File: src/rtl/binarize_pack.sv
// Sign-binarizes a signed activation stream and packs M bits per word behind a one-word output buffer.
// Optional build macro BINARIZE_THRESH_EN adds a per-beat signed threshold input thr.
module binarize_pack #(
  parameter int DATA_W = 8,
  parameter int M      = 3,
  parameter int M_log2 = $clog2(M + 1)
) (
  input  logic                     clk,
  input  logic                     rst,
  input  logic                     in_valid,
  output logic                     in_ready,
  input  logic signed [DATA_W-1:0] in_data,
  input  logic                     in_last,
`ifdef BINARIZE_THRESH_EN
  input  logic signed [DATA_W-1:0] thr,
`endif
  output logic                     out_valid,
  input  logic                     out_ready,
  output logic [M-1:0]             out_a,
  output logic [M_log2-1:0]        out_fill,
  output logic                     out_last
);

  localparam int IDX_W = (M > 1) ? $clog2(M) : 1;
  localparam logic [IDX_W-1:0] IDX_MAX = IDX_W'(M - 1);

  logic [M-1:0]      acc;
  logic [IDX_W-1:0]  idx;
  logic              bit_p0;
  logic              complete_p0;
  logic              accept_p0;
  logic [M-1:0]      word_p0;

  function automatic logic binarize(input logic signed [DATA_W-1:0] x,
                                    input logic signed [DATA_W-1:0] t);
    return (x >= t);
  endfunction

`ifdef BINARIZE_THRESH_EN
  assign bit_p0 = binarize(in_data, thr);
`else
  assign bit_p0 = binarize(in_data, '0);
`endif

  // A completing beat can only be taken if the output buffer is free or draining now.
  assign complete_p0 = (idx == IDX_MAX) || in_last;
  assign in_ready    = !complete_p0 || !out_valid || out_ready;
  assign accept_p0   = in_valid && in_ready;

  always_comb begin
    word_p0 = '0;
    for (int k = 0; k < M; k++) begin
      if (k < int'(idx))
        word_p0[k] = acc[k];
      else if (k == int'(idx))
        word_p0[k] = bit_p0;
    end
  end

  // Stage p0 -> output register
  always_ff @(posedge clk or posedge rst) begin
    if (rst) begin
      acc       <= '0;
      idx       <= '0;
      out_valid <= 1'b0;
      out_a     <= '0;
      out_fill  <= '0;
      out_last  <= 1'b0;
    end else begin
      if (accept_p0) begin
        if (complete_p0) begin
          out_a    <= word_p0;
          out_fill <= M_log2'(idx) + M_log2'(1);
          out_last <= in_last;
          acc      <= '0;
          idx      <= '0;
        end else begin
          acc[idx] <= bit_p0;
          idx      <= idx + IDX_W'(1);
        end
      end
      if (accept_p0 && complete_p0)
        out_valid <= 1'b1;
      else if (out_ready)
        out_valid <= 1'b0;
    end
  end

endmodule

File: config.mk
export PLATFORM = asap7
export DESIGN_NAME = binarize_pack
export DESIGN_NICKNAME = d
export VERILOG_FILES = /design/src/rtl/binarize_pack.sv
export SDC_FILE = /design/constraint.sdc
export NUM_CORES = 1
export LEC_CHECK = 0
export ABC_AREA = 1
export BUFFER_PORTS_ARGS = -buffer_cell BUFx2_ASAP7_75t_R
export CAP_MARGIN = 20
export CORE_MARGIN = 2.5
export CORE_UTILIZATION = 25
export CORNER = WC
export CTS_CLUSTER_DIAMETER = 5
export CTS_CLUSTER_SIZE = 14
export DETAILED_ROUTE_END_ITERATION = 8
export PLACE_DENSITY_LB_ADDON = 0.25
export REMOVE_ABC_BUFFERS = 1
export SLEW_MARGIN = 20
export SYNTH_ARGS = -nofsm -noshare
export SYNTH_HDL_FRONTEND = slang
export SYNTH_SLANG_ARGS = --single-unit
File: constraint.sdc
# times in ps, capacitances in fF
create_clock -name clk -period 750 [get_ports clk]
set_input_delay 150 -clock clk [delete_from_list [all_inputs] [get_ports clk]]
set_output_delay 150 -clock clk [all_outputs]
set_load 2 [all_outputs]
After elaboration in Yosys (flattened, before gate mapping). Cells that the tools add are included.

$add $sub $neg: 1. Eq/ne operators: 3. Reductions and logical operators: 11. $lt $le $gt $ge: 6. Multiplexer cells: 13.

Operators by type and width (count): $mux 1 (9); $ge 8x1->1 const B (1); $eq 2x2->1 const A (2); $lt 1x2->1 const A (2); $bwmux 3 (1); $logic_and 1x1->1 (3); $logic_or 1x1->1 (3); $lt 2x3->1 const B (1); $mux 3 (1); $add 2x1->2 const B (1); $demux 1 s2 (1); $eq 2x2->1 const B (1); $ge 2x1->1 const B (1); $logic_not 1->1 (2); $logic_not 2->1 (1); $lt 2x2->1 const A (1); $mux 2 (1); $reduce_and 2->1 (1); $reduce_bool 2->1 (1).

Output and inout bits: 8. Word-level logic and storage cells: 40. Register bits after elaboration: 12.

Longest topological paths before layout. Gate-level depths: netlist of the first run.

Depth in word-level cells: 8. Depth in mapped cells: 7. Gate-level depth less buffers: 6.

Worst setup path after synthesis of the first run. No wires, ideal clock.

Path type: input -> output. From: input in_last. To: output in_ready. Required time: 600.0 ps. Path buffers: 1. Path slack: 337.2 ps. Arrival: 262.8 ps. Stages: 4. Path through: BUFx6f INVx1 OAI21x1 NAND2x1.

Word-level cells in the longest chain between the ends: 4.

Ends and longest elaborated chain: start, declared (RTL line 13) `input logic in_last,`; $logic_or 1x1->1 (RTL line 46) `assign complete_p0 = (idx == IDX_MAX) || in_last;`; $logic_not 1->1 (RTL line 47) `assign in_ready = !complete_p0 || !out_valid || out_ready;`; $logic_or 1x1->1 (2 in a row) (RTL line 47); end, declared (RTL line 11) `output logic in_ready,`.

Every way passes these cells.

Worst setup path after layout of the first run.
From: register idx[0]. To: output in_ready.

Word-level cells in the longest chain between the ends: 5.

Ends and longest elaborated chain: start, declared (RTL line 28) `logic [IDX_W-1:0] idx;`; start signal, assigned (RTL line 79) `idx <= idx + IDX_W'(1);`; $eq 2x2->1 (RTL line 46); $logic_or 1x1->1 (RTL line 46); $logic_not 1->1 (RTL line 47); $logic_or 1x1->1 (2 in a row) (RTL line 47).

Every way passes these cells.

==> impl_results.md, run 1 <==
- Outcome: complete, no violations
- Vias in the first global route: around 660
- Die ar.: between 100 and 150 sq um
- Mean routed wirelength per cell: around 1.3 microns
- Worst slew margin: between 50% and 60%
- Number of hold buffers added after CTS: 0
- Area leader, netlist: DFFASRHQNx1
- Worst Skew: about 4.0 ps
- Period utilization: between 60% and 70%
- Total negative slack: 0 ps
- Most frequent cells in the layout: 17 x BUFx2, 16 x INVx1, 11 x NAND2x1, 11 x DFFASRHQNx1, 11 x TIEHIx1
- M3 GRT Util: under 10%
- WL final: 196 microns
- PwrDens: about 3300 nW/um^2
- First DRT Iteration DRCs: 0
- TritonCTS clock tree: built
- Cts bufs inserted: 3
- # port buffers: 13
- Area share of the largest cell type after synthesis: 37.98%
- Most common cell after layout, fill and taps aside: BUFx2
- CP cell instances: INVx2 -> OAI21x1 -> NAND2x1 -> BUFx2
- RSZ-0062 raised after global routing: false
- Hold Fails Final Rpt: 0
- Clock net sink count: 11
- Synth Cell Area: between 10 and 15 sq um
- Nature of the critical path endpoint: primary output
- Largest net degree at the start of global routing: 12
- CP arrival: 344 ps
- Clk buf depth: 2
- Resized Gates After CTS: 0
- Root buffer cell: BUFx2
- Critical path launch point type: flip-flop
- CP Max Fanout: 8
- Reg clk slew, reported paths: between 30 and 40 ps
- Nets: 117
- VDD IR max: between 800 and 900 uV
- RD Place Congestion: about 0.47
- Layout cell share with drive strength beyond 1: 27.18%
- Static leakage: 109.7 nW
- Distinct cells, synth: 22
- Rows: 23
- Core area: around 41 sq um
- H-tree depth: 1
- Worst hold path type: flip-flop to flip-flop
- M2 usage: 3.648%
- Syn avg cell area: ~0.14 sq um
- Gr usage total: around 1.9%
- Crit path largest cell delay: ~140 ps
- F_max: 2024 MHz
- Gate Count Post-Synth: slightly above 80
- DR pass1 iterations: 1
- Ports: 21
- Initial Utilization: between 20% and 30%
- Maxcap violations: 0
- M4 Use GR: 1.146%
- Final Max Tran Viols: 0
- Chip Height: approximately 12 microns
- GRT Residual Overflow: 0
- Util after Layout: about a third
- CP max stage cell: DFFASRHQNx1
- Critical path class: flip-flop to primary output
- DIE WIDTH: around 12 microns
- Number of synthesized register bits: 11
- Setup-failing EPs final: 0
- DR vias/cell: approximately 4.7
- GRT busiest layer: M2
- Worst skew pair latency: slightly below 60 ps
- First-pass GRT wire length: 311 microns
- WP data required: roughly 600 ps
- DRC violations left: 0
- Routed vias: around 700
- Min Tclk post-route: 494.0 ps
- ANT nets after route: 0
- Seq/Total Area, Yosys: roughly 38%
- Top post-synthesis cells by area: DFFASRHQNx1 38%, OAI21x1 11%, NAND2x1 8.8%
- Postcts setup bufs: 0
- Diode count: 0
- Slew at the pin with the worst max-slew slack: about 150 ps
- DP Wirelength: ~160 microns
- Area growth from synthesis to layout: 20.98%
- Syn. warnings: 1
## critical path, delay by kind of cell, from the launching register on
family	cells	cell delay [ps]
AO/OA/AOI/OAI	1	41
buffers and inverters	2	77
flip-flops	1	143
AND/OR/NAND/NOR	1	21
## worst paths after layout
path	startpoint	to	slack, ps	depth (start not counted)
setup / recovery	idx[0]	in_ready	256	4
hold / removal	out_last	out_last	82	1
setup reg to reg	idx[1]	out_a[1]	350	5
hold reg to reg	out_last	out_last	82	1
max in group asynchronous	rst	out_a[0]	592	2
min in group asynchronous	rst	out_fill[0]	121	2
## cell families (layout without fill, tap and decap cells)
family,Yosys count,in the layout,synth area share [%]
AOI/OAI and AO/OA,18,18,18.86
buffers and inverters,23,35,14.34
DFF,11,11,37.98
other,1,11,0.3984
and+or+nand+nor,28,28,28.42
## registers in the layout, summed over array words and instances, names as in the netlist
| signal | count |
|---|---|
| idx | 2 |
| out_last | 1 |
| out_valid | 1 |
| acc | 2 |
| out_fill | 2 |
| out_a | 3 |
## per-stage QoR
| step | cell area (sq um) | hold slack (ps) | setup WS (ps) | total power [mW] | std cells |
|---|---|---|---|---|---|
| 2_1_floorplan | 10.70 | 79.09 | 363.8 | 0.03057 | 86 |
| 3_3_place_gp | 12.99 | 82.25 | 279.4 | 0.03494 | 145 |
| 3_5_place_dp | 12.99 | 83.12 | 276.8 | 0.03512 | 145 |
| 4_1_cts | 13.28 | 82.50 | 253.1 | 0.04401 | 149 |
| 5_1_grt | 13.28 | 83.52 | 240.1 | 0.04539 | 149 |
| 6_report | 13.28 | 81.58 | 256.0 | 0.04336 | 149 |
## cell type report
type,instances,area (sq um)
multi-input cells,46,5.190
repair buffers,13,0.9477
inverters,18,0.8602
fillers,212,27.63
well taps,46,1.341
clock buffers,4,0.2916
tie cells,11,0.4811
flip-flops and latches,11,4.170
## layer usage
metal | vias to the layer above | wire, microns
M2 | 374 | 74
M3 | 34 | 91
M5 | 0 | 14
M7 | - | 0
M1 | 281 | -
M4 | 14 | 15
M6 | 0 | 0
## synthesized netlist by cell type
cell	number
BUFx2	1
INVx1	16
AO21x2	2
NAND2x2	6
BUFx12f	1
NOR2x1	3
TIEHIx1	1
AND3x1	2
OA211x2	1
OAI21x1	10
INVx5	1
DFFASRHQNx1	11
NOR3x1	2
BUFx3	1
AND4x1	2
NAND2x1	11
AOI21x1	3
INVx2	1
NAND3x1	2
OAI22x1	1
AO21x1	1
BUFx6f	2
## where the power goes
part	switching, mW	total, mW	internal (mW)
combinational	0.0107	0.0177	0.00691
sequential	0.00249	0.0167	0.0142
clock	0.00474	0.00895	0.00420
total	0.0179	0.0434	0.0253
Note: power is estimated with default switching activity, not from simulation.
==> run 2: changes to the inputs <==
ABC_AREA = 0   (was 1)
clock period = 490 ps   (was 750 ps; I/O delays follow)
==> run 2 against run 1 <==
  * Final area shrank 8.2%
  * Non-clock buffer count increased by 2
  * Clock power up 49%
  * First-iteration DRC count increased by 16
  * Via count fell by 12%
  * Clock skew increased by 0.61 ps
  * Die area fell by 7.1%
  * Synthesized area shrank 12%
  * Register-to-register slack worse by 190 ps
  * Largest cell class unchanged
==> impl_results.md, run 2 <==
- DR pass1 iterations: 2
- PwrDens: 5539 nW/um^2
- Reg clk slew, reported paths: 33 ps
- Period utilization: 79.46%
- Crit path buffers/inverters: 1
- Worst hold path type: input port to flip-flop
- Rows: 22
- First-pass GRT wire length: just over 300 microns
- Post-synth ARST share: between 90% and 100%
- Crit path largest cell delay: between 100 and 150 ps
- Most common cell after layout, fill and taps aside: BUFx2
- Syn. warnings: 1
- Most frequent cells in the layout: 19 x BUFx2, 12 x INVx1, 11 x DFFASRHQNx1, 11 x TIEHIx1
- Mean routed wirelength per cell: 1.343 microns
- Total negative slack: 0 ps
- Crit path from: out_valid
- Reg area: between 4 and 5 sq um
- Hold WS: 56.02 ps
- Count leader, synth: INVx1
- Max FFs per register: 3
- Largest family of logic cells by synthesized area: compound AO/OA/AOI/OAI gates
- CP arrival: a little under 300 ps
- Core area: about 37 sq um
- First DRT Iteration DRCs: 16
- CP most frequent cell: OR2x6
- Multi-input logic area: ~4.2 sq um
- Setup-failing EPs final: 0
- Distinct cells, synth: 26
- CP cell instances: OR2x6 -> OR2x6 -> BUFx2
- VDD IR max: 837.3 uV
- Clock net sink count: 11
- CP top delay family: flip-flops
- Die ar.: around 130 sq um
- F_max: around 2600 MHz
- WL M2: approximately 76 microns
- Min Tclk post-route: 389.4 ps
- Area leader, netlist: DFFASRHQNx1
- Gr usage total: 1.938%
- RD Place Congestion: roughly 0.46
- H-tree depth: 1
- Resized Gates After CTS: 0
- DP Wirelength: 147.1 microns
- Syn avg cell area: about 0.14 sq um
- Simple-gate area share of the yosys netlist: 18.18%
- Critical path launch point type: flip-flop
- Routed M3 length: between 80 and 90 microns
- M4 WL: 17 microns
- Outcome: complete, no violations
- DR vias/cell: 4.540
- Cts bufs inserted: 3
- Worst Skew: 4.648 ps
- Nature of the critical path endpoint: primary output
- Number of hold buffers added after CTS: 0
- Util after Layout: roughly a third
- Layout cell share with drive strength beyond 1: a little over a third
- Worst slew margin: roughly 54%
- FILL cells: approximately 190
- Gate Count Post-Synth: between 60 and 70
- # port buffers: 13
- WL final: 184 microns
- TritonCTS clock tree: built
- WP data required: 392 ps
- Nets: roughly 110
- R2R setup slack: approximately 160 ps
- Chip Height: between 10 and 15 microns
- Slew at the pin with the worst max-slew slack: around 150 ps
- DIE WIDTH: ~11 microns
- Routed vias: between 600 and 700
- Prevailing post-synth register cell: DFFASRHQNx1
- Largest net degree at the start of global routing: 14
- Post-synthesis adder-cell area fraction: 0%
- RSZ-0062 raised after global routing: false
- Ports: 21
- DRC violations left: 0
- Vias in the first global route: 631
- Area growth from synthesis to layout: 26.66%
- Postcts setup bufs: 0
- Diode count: 0
- Hold Fails Final Rpt: 0
- Worst skew pair latency: a little under 60 ps
- Static leakage: ~100 nW
- Seq/Total Area, Yosys: 43.33%
- Register name with the most flops: out_a
- CP Max Fanout: 7
- Critical path class: flip-flop to primary output
- Compound-Gate Fraction of Synth Area: roughly a quarter
- Synth Cell Area: between 9 and 10 sq um
- Top post-synthesis cells by area: DFFASRHQNx1 43%, INVx1 5.5%, OA21x2 5.3%
- Final Max Tran Viols: 0
- Root buffer cell: BUFx2
- Area share of the largest cell type after synthesis: between 40% and 50%
- Critical hold path startpoint: in_data[7]
- GRT Residual Overflow: 0
- Number of synthesized register bits: 11
- Initial Utilization: a little over a quarter
- Clk buf depth: 2
- ANT nets after route: 0
- Synth cell count leaders: 12 x INVx1, 11 x DFFASRHQNx1, 5 x AO21x1, 5 x OA21x2, 4 x AND3x1
- CP max stage cell: DFFASRHQNx1
- Uppermost layer routed: M5
- Xor/xnor share of the synthesized area: 1.667%
- Maxcap violations: 0
- RR Startpoint: idx[1]
run 2: changes by cell type in the layout (fill, tap and decap cells not counted), sizes merged, moves of 3 or more:
cell | previous run | this run
NAND2 | 17 | 4
OAI21 | 10 | 2
INV | 18 | 14
AO21 | 3 | 6
OA21 | 0 | 5
run 2: layer usage:
| layer | up-vias | track usage, % |
|---|---|---|
| M7 | - | 0 |
| M6 | 0 | 0 |
| M5 | 0 | 0.6271 |
| M4 | 8 | 1.583 |
| M3 | 20 | 3.387 |
| M2 | 330 | 3.950 |
| M1 | 264 | - |
run 2: kinds of logic (layout without fill, tap and decap cells):
kind of cell              count (synthesis)  in the layout
buffers and inverters                    19             33
AOI/OAI and AO/OA                        21             21
DFF                                      11             11
other                                     1             11
and+or+nand+nor                          16             16
xor gates and xnor gates                  1              1
run 2: through the flow:
step                instance area (sq um)  cells  setup slack [ps]  power, mW
floorplan                           9.521     74             130.1    0.04737
global placement                    11.90    133             116.7    0.05506
detailed placement                  11.90    133             116.7    0.05523
CTS                                 12.19    137             96.30    0.06859
global route                        12.19    137             87.61    0.07089
finish                              12.19    137             100.6    0.06751
run 2: power breakdown:
group	internal [mW]	switching, mW	total, mW
registers	0.0241	0.00275	0.0269
clock network	0.00642	0.00691	0.0133
logic	0.0131	0.0141	0.0273
total	0.0436	0.0238	0.0675
run 2: final timing paths:
check,depth (start not counted),endpoint
setup reg to reg,5,out_last
hold reg to reg,1,acc[0]
hold / removal,2,acc[0]
min in group asynchronous,2,out_fill[1]
max in group asynchronous,2,out_a[0]
setup / recovery,3,in_ready
run 2: cell type report:
cell class / instances / area share, %
timing repair buffer: 15 / 8.971
clock buffer: 4 / 2.392
inverter: 14 / 5.383
tap: 44 / 10.53
multi-input combinational: 38 / 34.57
tie: 11 / 3.947
sequential: 11 / 34.21
run 2: worst register-to-register path, stage by stage, from the launching register on:
cell	delay [ps]
DFFASRHQNx1	91
BUFx2	56
INVx3	29
AO21x2	51
NAND2x2	31
AO32x1	44
